File: src/rtl/svm_pkg.sv
// Shared SVM types and sizes: feature word, packed feature vector and
// modality tag.
package svm_pkg;

  localparam int NBITS       = 16;
  localparam int F_WIDTH     = 20;
  localparam int LOG_F_WIDTH = $clog2(F_WIDTH);

  typedef logic signed [NBITS-1:0] feat_t;
  typedef feat_t [F_WIDTH-1:0]     feat_vec_t;

  typedef enum logic {
    MOD_VALENCE = 1'b0,
    MOD_AROUSAL = 1'b1
  } modality_e;

endpackage

File: src/rtl/svm_feat_quant.sv
// Combinational IN_BITS -> NBITS narrowing of one raw feature word.
// SVM_FEAT_SAT_EN selects signed saturation; otherwise the low bits are kept.
module svm_feat_quant
  import svm_pkg::*;
#(
  parameter int IN_BITS = 24
) (
  input  logic signed [IN_BITS-1:0] raw,
  output feat_t                     q
);

`ifdef SVM_FEAT_SAT_EN
  localparam logic signed [IN_BITS-1:0] SAT_MAX = IN_BITS'(2 ** (NBITS - 1) - 1);
  localparam logic signed [IN_BITS-1:0] SAT_MIN = ~SAT_MAX;

  always_comb begin
    if (raw > SAT_MAX)      q = SAT_MAX[NBITS-1:0];
    else if (raw < SAT_MIN) q = SAT_MIN[NBITS-1:0];
    else                    q = raw[NBITS-1:0];
  end
`else
  // Upper bits are intentionally discarded; wrap-around is acceptable here.
  logic unused_raw;
  assign unused_raw = ^raw;
  assign q          = raw[NBITS-1:0];
`endif

endmodule

File: src/rtl/svm_feature_packer.sv
// Packs F_WIDTH feature words into alternating valence/arousal vectors for SVM
// through a ping-pong buffer. SVM_FEAT_SAT_EN enables input saturation.
module svm_feature_packer
  import svm_pkg::*;
#(
  parameter int IN_BITS = 24
) (
  input  logic                     clk,
  input  logic                     rst,
  input  logic signed [IN_BITS-1:0] feat_in,
  input  logic                     feat_valid,
  output logic                     feat_ready,
  input  logic                     feat_last,
  output logic [NBITS*F_WIDTH-1:0] in_features,
  output logic                     fin_valid,
  input  logic                     fin_ready,
  output logic                     out_arousal,
  output logic                     len_err
);

  feat_vec_t                buf_q     [2];
  modality_e                buf_mod_q [2];
  logic [LOG_F_WIDTH-1:0]   index_q;
  logic                     wr_ptr_q;
  logic                     rd_ptr_q;
  logic [1:0]               count_q;
  logic [1:0]               count_nxt;
  modality_e                mod_q;
  logic                     feat_ready_q;
  logic                     len_err_q;

  feat_t feat_q;
  logic  xfer, at_end, complete, bad_len, handoff;

  svm_feat_quant #(.IN_BITS(IN_BITS)) u_quant (
    .raw (feat_in),
    .q   (feat_q)
  );

  assign xfer     = feat_valid && feat_ready_q;
  assign at_end   = (index_q == LOG_F_WIDTH'(F_WIDTH - 1));
  assign complete = xfer && feat_last && at_end;
  assign bad_len  = xfer && (feat_last != at_end);
  assign handoff  = fin_valid && fin_ready;

  // NOTE: always_comb assigns a default first so no path leaves count_nxt unassigned (no latch).
  always_comb begin
    count_nxt = count_q;
    if (complete && !handoff)      count_nxt = count_q + 2'd1;
    else if (!complete && handoff) count_nxt = count_q - 2'd1;
  end

  // NOTE: state uses non-blocking assignments so every register samples pre-edge values.
  always_ff @(posedge clk) begin
    if (rst) begin
      index_q      <= '0;
      wr_ptr_q     <= 1'b0;
      rd_ptr_q     <= 1'b0;
      count_q      <= 2'd0;
      mod_q        <= MOD_VALENCE;
      feat_ready_q <= 1'b0;
      len_err_q    <= 1'b0;
    end else begin
      if (complete) begin
        index_q  <= '0;
        wr_ptr_q <= ~wr_ptr_q;
        mod_q    <= (mod_q == MOD_VALENCE) ? MOD_AROUSAL : MOD_VALENCE;
      end else if (bad_len) begin
        index_q  <= '0;
      end else if (xfer) begin
        index_q  <= index_q + 1'b1;
      end
      if (handoff) rd_ptr_q <= ~rd_ptr_q;
      count_q      <= count_nxt;
      feat_ready_q <= (count_nxt != 2'd2);
      len_err_q    <= bad_len;
    end
  end

  // NOTE: the buffers are not reset; the outputs are gated by fin_valid, so stale contents never escape.
  always_ff @(posedge clk) begin
    if (xfer) buf_q[wr_ptr_q][index_q] <= feat_q;
    if (complete) buf_mod_q[wr_ptr_q] <= mod_q;
  end

  assign feat_ready  = feat_ready_q;
  assign len_err     = len_err_q;
  assign fin_valid   = (count_q != 2'd0);
  assign in_features = fin_valid ? buf_q[rd_ptr_q] : '0;
  assign out_arousal = fin_valid && (buf_mod_q[rd_ptr_q] == MOD_AROUSAL);

endmodule

File: config.mk
export PLATFORM = ihp-sg13g2
export DESIGN_NAME = svm_feature_packer
export DESIGN_NICKNAME = d
export VERILOG_FILES = /design/src/rtl/svm_pkg.sv /design/src/rtl/svm_feat_quant.sv /design/src/rtl/svm_feature_packer.sv
export SDC_FILE = /design/constraint.sdc
export NUM_CORES = 1
export LEC_CHECK = 0
export BUFFER_PORTS_ARGS = -buffer_cell sg13g2_buf_2
export CAP_MARGIN = 0
export CELL_PAD_IN_SITES_DETAIL_PLACEMENT = 2
export CELL_PAD_IN_SITES_GLOBAL_PLACEMENT = 2
export CORE_AREA = 22 22 412 415
export DETAILED_ROUTE_END_ITERATION = 6
export DIE_AREA = 0 0 434 437
export PLACE_DENSITY_LB_ADDON = 0.05
export REMOVE_ABC_BUFFERS = 1
export SLEW_MARGIN = 10
export SYNTH_ARGS = -nofsm -noshare
export SYNTH_HDL_FRONTEND = slang
export SYNTH_SLANG_ARGS = --single-unit
File: constraint.sdc
create_clock -name clk -period 1.05 [get_ports clk]
set_input_delay 0.1575 -clock clk [delete_from_list [all_inputs] [get_ports clk]]
set_output_delay 0.1575 -clock clk [all_outputs]
set_load 0.1 [all_outputs]
==> impl_metrics.ini, run 1 <==
[placement]
hpwlAfterDp_um = 121000
port_buffers = 344
placed_cell_area_um2 = 83300
place_ws_ns = -0.428
gp_congestion = 0.527

[timing]
finalSetupTns_ns = -248.31
timing.clock.skew_ns = 0.0142
period_minus_slack_ns = 1.56
setup-violations-final = 973
tightestPinTransition_ns = 0.317
grt_setup_unrepaired = yes
fanout_violations = 1
fin_crit_sh_pct = 149
finalWorstSetupSlack_ns = -0.512
final-max-slew-violation-count = 0
max_slew_margin_pct = 87.4
max_clock_freq_mhz = 640
hold_violations = 0

[critical_path]
cp_max_fo = 8
worst-endpoint-required_ns = 0.89
critPathTopFamily = buffers and inverters
worst_path_max_delay_cell = dfrbpq_2
critical_path_type = reg -> out
setup.worst_path.end_class = output pin
critPathBufInv = 6
critPathMaxStageDelay_ns = 0.22
reg2regPathDepth = 8
arrival_ns = 1.40
critical_path_depth = 8
critical_path.cell_chain = buf_8 -> buf_8 -> buf_16 -> buf_1 -> nand2_2 -> a21oi_1 -> buf_2 -> buf_16
crit_path_start_kind = flop

[clock_tree]
cts_tree = built
cts_buffers = 99
clock_latency_ns = 0.35
max-clock-path-buffers = 3
clock_sink_count = 655
ctsRootBufferMaster = buf_16
clk_transition_reported_paths_ns = 0.03
htree_num_levels = 4

[synth]
synth_area_um2 = 57300
post_synth_num_cell_types = 33
synth_area_leader = dfrbpq_1
synth_top_cells_by_area = dfrbpq_1, mux2_1, nand2b_1
synth_flop_cell = dfrbpq_1
ys.warnings.count = 1
average_cell_area_after_synthesis_um2 = 21.4
postSynthRegisterBits = 655
synth.yosys.seq_area_share_pct = 56.0
synth_cells = 2674
synth_top_cell_area_share_pct = 56.0

[die]
dieWidth_um = 434
tap_cells = 0
die_h_um = 437
design.die.area_um2 = 190000
io_pins = 353
initial_utilization_pct = 37.8
std_cell_rows = 103
coreArea_um2 = 152000

[route]
wl_per_cell_um = 39.4
wl_metal2_um = 98900
drt_wl_total_um = 168000
initialDrtViolationCount = 1020
detailroute.wirelength.metal3_um = 66800
detail_route.first_pass.iterations = 5
drcViolationCount = 0
post_drt_via_cell_ratio = 5.63
detailroute.via_count = 23900
route.antenna.remaining_nets = 0
wl_metal4_um = 1860

[pwr]
power-per-cell-area_nw_per_um2 = 631
max-vdd-ir-drop_v = 0.0368
static-leakage-power_nw = 4740

[layout]
design_area_um2 = 95400
num_antenna_cells = 0
finalNetCount = 4267
mostFrequentLayoutCells = tiehi, dfrbpq_1, mux2_1
final.fill_count = 7464
final_core_utilization_pct = 62.8
final_layout_size_suffix_gt1_share_pct = 34.3
syn2layout_area_growth_pct = 66.4
final_common_cell = tiehi

[global_route]
grt_pass1_vias = 26300
grt_start_max_net_pins = 17
antenna_found_initial = 1
grt_pass1_wl_um = 230000
global_route.overflow_total = 0
globalRouteTotalUtil_pct = 10.6

[run]
cap_violations = 0

[status]
violations = max-fanout violations, negative setup slack
outcome = finished with violations

[min_path]
whs_path_depth = 3
timing.hold.worst.class = in -> reg
## worst paths after layout
path                  from          endpoint  slack, ns
max                   flop  in_features[204]      -0.51
min              fin_ready        feat_ready        0.1
max reg2reg     index_q[1]     buf_q[0][117]      -0.28
min reg2reg  buf_q[1][175]     buf_q[1][175]       0.32
## cell families after synthesis
family / after synthesis / synth area share [%]
AND/OR/NAND/NOR: 730 / 10.7
flip-flops: 655 / 56.0
multiplexers: 643 / 20.4
AO/OA/AOI/OAI: 332 / 5.29
buffers and inverters: 303 / 7.42
XOR/XNOR: 10 / 0.253
other: 1 / 0.0127
## through the flow
stage,instances,hold slack [ns],power (mW)
6_report,4251,0.0962,60.1
5_1_grt,4251,0.0181,61.4
4_1_cts,4199,0.00636,60.0
3_3_place_gp,4135,0.308,36.4
2_1_floorplan,3032,0.213,35.6
3_5_place_dp,4136,0.310,36.5
## state kept, by name, indices dropped and copies added (netlist names), named ones only
register / cells
index_q: 5
count_q: 2
feat_ready: 1
buf_mod_q: 2
wr_ptr_q: 1
rd_ptr_q: 1
mod_q: 1
len_err: 1
buf_q: 640
## worst min-delay path: cells and delay by family
kind,cells,cell delay [ns]
buffers and inverters,1,0.09
XOR/XNOR,1,0.09
AO/OA/AOI/OAI,1,0.07
## synthesized netlist by cell type, drive strengths merged (2+ instances only)
master,n
a21oi,324
o21ai,4
nor3,4
a221oi,2
xnor2,8
mux2,643
dfrbpq,655
buf,296
nor4,3
inv,7
xor2,2
nand3b,3
nand4,5
nor2b,5
nand2,328
a21o,2
or2,6
nor2,43
nand2b,328
nand3,3
## routing by layer
layer   share of wire [%]  vias to the layer above  global-route usage (%)
Metal1                  -                    12000                       -
Metal5                  0                        -                       0
Metal2                 59                    11700                    27.8
Metal3                 40                      192                    15.9
Metal4                1.1                        0                  0.0597
## report_power, final
part | switching (mW) | internal (mW) | total (mW)
Sequential | 0.225 | 34.5 | 34.7
Clock | 8.01 | 15.6 | 23.6
Combinational | 1.14 | 0.629 | 1.77
Total | 9.38 | 50.7 | 60.1
## what timing repair did
| item | 4_1_cts | 5_1_grt |
|---|---|---|
| pin swaps | 167 | 178 |
| hold buffers | 4 | 0 |
| setup buffers | 24 | 95 |
| endpoints found under the hold margin | 6 | 0 |
| resized for setup | 403 | 441 |
| endpoints found under the setup margin | 972 | 975 |
## layout make-up
class,count,area [µm²],area share [%]
clock buffers,113,5130,5.38
flip-flops and latches,655,32100,33.7
inverters,7,41.7,0.0438
repair buffers,1105,30400,31.9
clock inverters,1,5.44,0.00571
tie cells,655,4750,4.99
multi-input cells,1715,22900,24.0
Note: power is estimated with default switching activity, not from simulation.
==> run 2: changes to the inputs <==
SYNTH_HIERARCHICAL = 1   (was not set)
==> run 2 against run 1 <==
- the run still ends with max-fanout violations, negative setup slack unresolved
- sequential power barely moved
- final cell count increased by 0.21%
- total power up 0.70%
- worst hold slack lost 0.025 ns
- clock skew shrank 0.0045 ns
- clock power up 2%
- maximum frequency shrank 3.8%
- design area is 1.8% higher
==> impl_metrics.ini, run 2 <==
[die]
design.die.area_um2 = 190000
coreArea_um2 = 152000
std_cell_rows = 103
initial_utilization_pct = 37.8
dieWidth_um = 434
io_pins = 353
die_h_um = 437
tap_cells = 0

[critical_path]
crit_top_cell = buf_16
setup.worst_path.end_class = output pin
critical_path_type = reg -> out
critical_path_depth = 9
critPathMaxStageDelay_ns = 0.22
reg2reg_slack_ns = -0.36
critPathTopFamily = buffers and inverters
crit_path_start_kind = flop
reg2reg_from = index_q[1]
critical_path.endpoint = in_features[171]
cp_max_fo = 7
reg2regPathDepth = 8
worst-endpoint-required_ns = 0.89
critical_path.cell_chain = buf_8 -> buf_16 -> buf_16 -> buf_16 -> buf_16 -> buf_8 -> nand2b_1 -> a21oi_2 -> buf_16
terminus_of_the_critical_flop_to_flop_path = buf_q[0][47]
worst_path_max_delay_cell = dfrbpq_2
critPathBufInv = 7
arrival_ns = 1.47

[timing]
setup-violations-final = 973
grt_setup_unrepaired = yes
hold_violations = 0
finalWorstSetupSlack_ns = -0.574
fin_crit_sh_pct = 155
max_clock_freq_mhz = 616
timing.hold.ws_ns = 0.0711
max_slew_margin_pct = 85.2
tightestPinTransition_ns = 0.371
fanout_violations = 1
final-max-slew-violation-count = 0
period_minus_slack_ns = 1.62
timing.clock.skew_ns = 0.00969

[synth]
postSynthRegisterBits = 655
post_synth_num_cell_types = 33
synth_area_um2 = 57400
synth_flop_cell = dfrbpq_1
synth.yosys.seq_area_share_pct = 55.9
ys_top_cells_by_count = dfrbpq_1, mux2_1, nand2_1, nand2b_1, a21oi_1
synth_top_cell_area_share_pct = 55.9
ys.warnings.count = 4
average_cell_area_after_synthesis_um2 = 21.3
yosysMostFrequentCell = dfrbpq_1
synth_cells = 2690
synth_top_cells_by_area = dfrbpq_1, mux2_1, nand2b_1
synth_area_leader = dfrbpq_1

[clock_tree]
clock_sink_count = 655
clk_transition_reported_paths_ns = 0.03
clock_latency_ns = 0.36
max-clock-path-buffers = 3
htree_num_levels = 4
cts_tree = built
ctsRootBufferMaster = buf_16
cts_buffers = 99

[placement]
hpwlAfterDp_um = 120000
place_ws_ns = -0.775
placed_cell_area_um2 = 83200
place.detailed.instances = 4133
gp_congestion = 0.527
port_buffers = 344

[layout]
final.fill_count = 7330
final_core_utilization_pct = 63.9
reg_top3 = buf_q: 640 flops, index_q: 5 flops
final_layout_size_suffix_gt1_share_pct = 36.1
max_ffs_per_register = 640
final_common_cell = tiehi
multiInputGateArea_um2 = 23200
area.sequential_um2 = 32100
largest_register = buf_q
mostFrequentLayoutCells = tiehi, dfrbpq_1, mux2_1
design_area_um2 = 97000
finalNetCount = 4276
stdcell_count = 4260
syn2layout_area_growth_pct = 69.0
num_antenna_cells = 0

[pwr]
static-leakage-power_nw = 4690
power-per-cell-area_nw_per_um2 = 624
max-vdd-ir-drop_v = 0.0215

[route]
drcViolationCount = 0
wl_per_cell_um = 42.9
drt_wl_total_um = 183000
post_drt_via_cell_ratio = 5.81
detail_route.first_pass.iterations = 5
route.antenna.remaining_nets = 0
detailroute.via_count = 24700
initialDrtViolationCount = 1168

[global_route]
global_route.overflow_total = 0
globalRouteTotalUtil_pct = 11.3
gr-usage-metal3_pct = 16.3
grt_start_max_net_pins = 17
antenna_found_initial = 1
grt.metal2_usage_pct = 30.1
grt_pass1_wl_um = 243000
grtUsagemetal4_pct = 0.294
grt.busiest_layer = Metal2
grt_pass1_vias = 27300

[min_path]
timing.hold.worst.class = in -> reg
whs_path_depth = 3

[status]
outcome = finished with violations
violations = max-fanout violations, negative setup slack

[run]
cap_violations = 0
-- run 2: through the flow --
| step | power (mW) | TNS [ns] |
|---|---|---|
| 2_1_floorplan | 35.6 | -2714.85 |
| 3_3_place_gp | 36.4 | -146.45 |
| 3_5_place_dp | 36.5 | -215.54 |
| 4_1_cts | 60.1 | -247.12 |
| 5_1_grt | 61.7 | -342.75 |
| 6_report | 60.5 | -271.09 |
-- run 2: area by class of cell --
type                    count  area share, %
clock buffers             113           5.28
clock inverters             1        0.00561
inverters                   7         0.0561
multi-input cells        1715           23.9
flip-flops and latches    655           33.1
tie cells                 655           4.90
repair buffers           1114           32.8
-- run 2: worst min path at each step --
stage                  start            end  slack, ns
2_1_floorplan            rst     feat_ready       0.21
3_3_place_gp   buf_q[1][156]  buf_q[1][156]       0.31
3_5_place_dp    buf_q[1][59]   buf_q[1][59]       0.31
4_1_cts          feat_in[12]  buf_q[1][300]      0.005
5_1_grt          feat_in[12]  buf_q[1][300]       0.02
6_report           feat_last        len_err       0.07
-- run 2: report_power, final --
group          internal (mW)  switching (mW)  total, mW
Combinational          0.642            1.20       1.84
Sequential              34.5           0.235       34.7
Clock                   15.6            8.35       24.0
Total                   50.8            9.79       60.5
-- run 2: repair_timing --
item	CTS	global route
resized for setup	762	247
setup buffers	91	52
pin swaps	292	131
endpoints found under the setup margin	973	976
hold buffers	6	0
hold endpoints to repair	11	0
-- run 2: layer usage --
metal	wire length, µm	share of wire (%)	vias to the layer above
Metal5	0	0	-
Metal4	2940	1.6	0
Metal3	70400	39	323
Metal2	109000	60	12400
Metal1	-	-	12100
-- run 2: cells by family (layout without fill, tap and decap cells) --
logic type	Yosys count	count (layout)	share of synthesized area, %
other	1	655	0.0126
AOI/OAI and AO/OA	332	332	5.28
muxes	643	643	20.3
and+or+nand+nor	730	730	10.7
buffers and inverters	319	1235	7.61
DFF	655	655	55.9
xor gates and xnor gates	10	10	0.253
-- run 2: worst reg2reg max path, stage delays in order, from the launching register on --
cell      delay, ns
dfrbpq_2       0.20
buf_8          0.08
nand3_1        0.11
buf_2          0.13
nor3_2         0.17
nand3b_1       0.21
buf_8          0.14
buf_8          0.09
mux2_1         0.15
==> run 3: changes to the inputs <==
ABC_AREA = 1   (was not set)
CORE_AREA = 22 22 420 423   (was 22 22 412 415)
DIE_AREA = 0 0 442 445   (was 0 0 434 437)
==> run 3 against run 2 <==
- the flow still finishes with violations (max-fanout violations, negative setup slack)
- wire length shrank 6.8%
- count of clock-buffer cells in the layout did not move
- non-clock buffer count increased by 161
- setup slack improved by 0.084 ns
- sequential share of layout area rose by 1.3 points
- critical path type unchanged
- highest routed layer is now Metal5
==> impl_metrics.ini, run 3 <==
[status]
outcome = finished with violations
violations = max-fanout violations, negative setup slack

[pwr]
max-vdd-ir-drop_v = 0.0324
totalPowerFinal_mw = 59.9
power-per-cell-area_nw_per_um2 = 641
static-leakage-power_nw = 5060

[layout]
largest_register = buf_q
finalNetCount = 5094
final.fill_count = 8696
final_core_utilization_pct = 59.1
design_area_um2 = 93400
max_ffs_per_register = 640
num_antenna_cells = 0
syn2layout_area_growth_pct = 65.3
final_layout_size_suffix_gt1_share_pct = 28.5
reg_top3 = buf_q: 640 flops, index_q: 5 flops
stdcell_count = 5078
mostFrequentLayoutCells = o21ai_1, tiehi, dfrbpq_1
final_common_cell = o21ai_1

[route]
drt_wl_total_um = 170000
post_drt_via_cell_ratio = 5.49
initialDrtViolationCount = 1141
detailroute.via_count = 27900
drcViolationCount = 0
route.antenna.remaining_nets = 0
wl_per_cell_um = 33.5
detail_route.first_pass.iterations = 5

[global_route]
global_route.overflow_total = 0
grt_pass1_wl_um = 238000
grt_start_max_net_pins = 17
antenna_found_initial = 1
grt_pass1_vias = 30000
globalRouteTotalUtil_pct = 10.5

[critical_path]
crit_top_cell = buf_16
cp_max_fo = 8
worst_path_max_delay_cell = dfrbpq_2
critical_path.cell_chain = inv_2 -> nand2_2 -> buf_8 -> buf_16 -> buf_16 -> buf_16 -> o21ai_1 -> a21oi_2 -> buf_16
reg2reg_from = feat_ready
critPathBufInv = 6
critPathMaxStageDelay_ns = 0.19
reg2regPathDepth = 10
arrival_ns = 1.38
crit_path_start_kind = flop
reg2reg_slack_ns = -0.42
critPathTopFamily = buffers and inverters
terminus_of_the_critical_flop_to_flop_path = buf_q[1][138]
setup.worst_path.end_class = output pin
worst-endpoint-required_ns = 0.89
critical_path_type = reg -> out

[placement]
hpwlAfterDp_um = 124000
place.detailed.instances = 4929
gp_congestion = 0.531
port_buffers = 344
placed_cell_area_um2 = 82400

[synth]
synth_area_um2 = 56500
yosysMostFrequentCell = o21ai_1
synth_cells = 3402
postSynthRegisterBits = 655
ys.warnings.count = 4
synth.yosys.seq_area_share_pct = 56.8
synth_flop_cell = dfrbpq_1
average_cell_area_after_synthesis_um2 = 16.6
synth_top_cells_by_area = dfrbpq_1, o21ai_1, nand2_1
post_synth_num_cell_types = 25
ys_top_cells_by_count = o21ai_1, dfrbpq_1, nand2_1
synth_area_leader = dfrbpq_1
synth_top_cell_area_share_pct = 56.8

[clock_tree]
clk_transition_reported_paths_ns = 0.03
clock_sink_count = 655
cts_buffers = 99
cts_tree = built
max-clock-path-buffers = 3
htree_num_levels = 4
ctsRootBufferMaster = buf_16
clock_latency_ns = 0.36

[min_path]
timing.hold.worst.start = feat_last
worst_hold_path.endpoint = len_err
timing.hold.worst.class = in -> reg
whs_path_depth = 3

[die]
die_h_um = 445
initial_utilization_pct = 35.8
design.die.area_um2 = 197000
std_cell_rows = 105
io_pins = 353
dieWidth_um = 442
tap_cells = 0
coreArea_um2 = 158000

[timing]
timing.hold.ws_ns = 0.124
tightestPinTransition_ns = 0.276
hold_violations = 0
period_minus_slack_ns = 1.54
max_clock_freq_mhz = 649
fin_crit_sh_pct = 147
fanout_violations = 1
finalWorstSetupSlack_ns = -0.490
final-max-slew-violation-count = 0
max_slew_margin_pct = 89.0
timing.clock.skew_ns = 0.0125
grt_setup_unrepaired = yes
setup-violations-final = 973

[run]
cap_violations = 0
run 3: cell types whose count changed after synthesis, moves of 19 or more:
cell and change:
buf_2 -19, buf_4 +32, buf_8 +55, inv_1 +340, mux2_1 -643, nand2_1 +324
nand2b_1 -326, nand3_1 +41, nor2_2 -19, o21ai_1 +962
run 3: cells by family after synthesis:
group	Yosys count	share of synthesized area [%]
compound gates	1297	20.8
simple gates	728	9.64
buf+inv	720	12.7
flops	655	56.8
xor+xnor	1	0.0257
other cells	1	0.0128
run 3: power breakdown:
group / switching [mW] / internal, mW
clock network: 8.11 / 15.6
registers: 0.160 / 34.4
logic: 1.17 / 0.443
run 3: area by class of cell:
| cell class | instances | area, µm² | share of cell area, % |
|---|---|---|---|
| clock buffer | 113 | 5130 | 5.49 |
| clock inverter | 1 | 5.44 | 0.00583 |
| inverter | 353 | 1960 | 2.10 |
| multi-input combinational | 2026 | 18500 | 19.8 |
| sequential | 655 | 32100 | 34.4 |
| tie | 655 | 4750 | 5.09 |
| timing repair buffer | 1275 | 31000 | 33.2 |
run 3: how the worst max path moves through the flow:
stage	slack, ns	startpoint	end	cells past startpoint
final	-0.49	count_q[1]	in_features[306]	9
after CTS	-0.56	count_q[1]	in_features[237]	9
after detailed placement	-0.43	feat_ready	buf_q[1][129]	10
after global placement	-0.40	feat_ready	buf_q[1][146]	9
after global routing	-0.66	count_q[1]	in_features[93]	10
after floorplan	-7.95	flop	in_features[0]	2
run 3: stage by stage:
step                      setup TNS (ns)  setup slack (ns)
after CTS                        -330.13            -0.563
after global placement           -198.72            -0.405
after detailed placement         -224.74            -0.427
final                            -275.31            -0.490
after global routing             -380.32            -0.657
after floorplan                 -3135.81             -7.95
run 3: worst register-to-register path, stage delays in order (launching register included):
cell and delay (ns):
dfrbpq_2 0.20, nand2_2 0.11, buf_8 0.11, inv_4 0.02, nand2_2 0.07, nor2_2 0.10
buf_8 0.10, nand3_1 0.23, buf_8 0.19, buf_8 0.10, o21ai_1 0.10
run 3: per-layer routing:
layer | up-vias | track usage [%] | wire length, µm
Metal5 | - | 0 | 6
Metal4 | 4 | 0.0921 | 2100
Metal3 | 298 | 16.4 | 70300
Metal2 | 13200 | 26.7 | 97900
Metal1 | 14400 | - | -
run 3: timing repair:
item / 4_1_cts / 5_1_grt
setup endpoints to repair: 976 / 978
gates resized for setup: 258 / 411
pin swaps: 14 / 109
hold endpoints to repair: 2 / 0
setup buffers: 5 / 70
hold buffers: 2 / 0
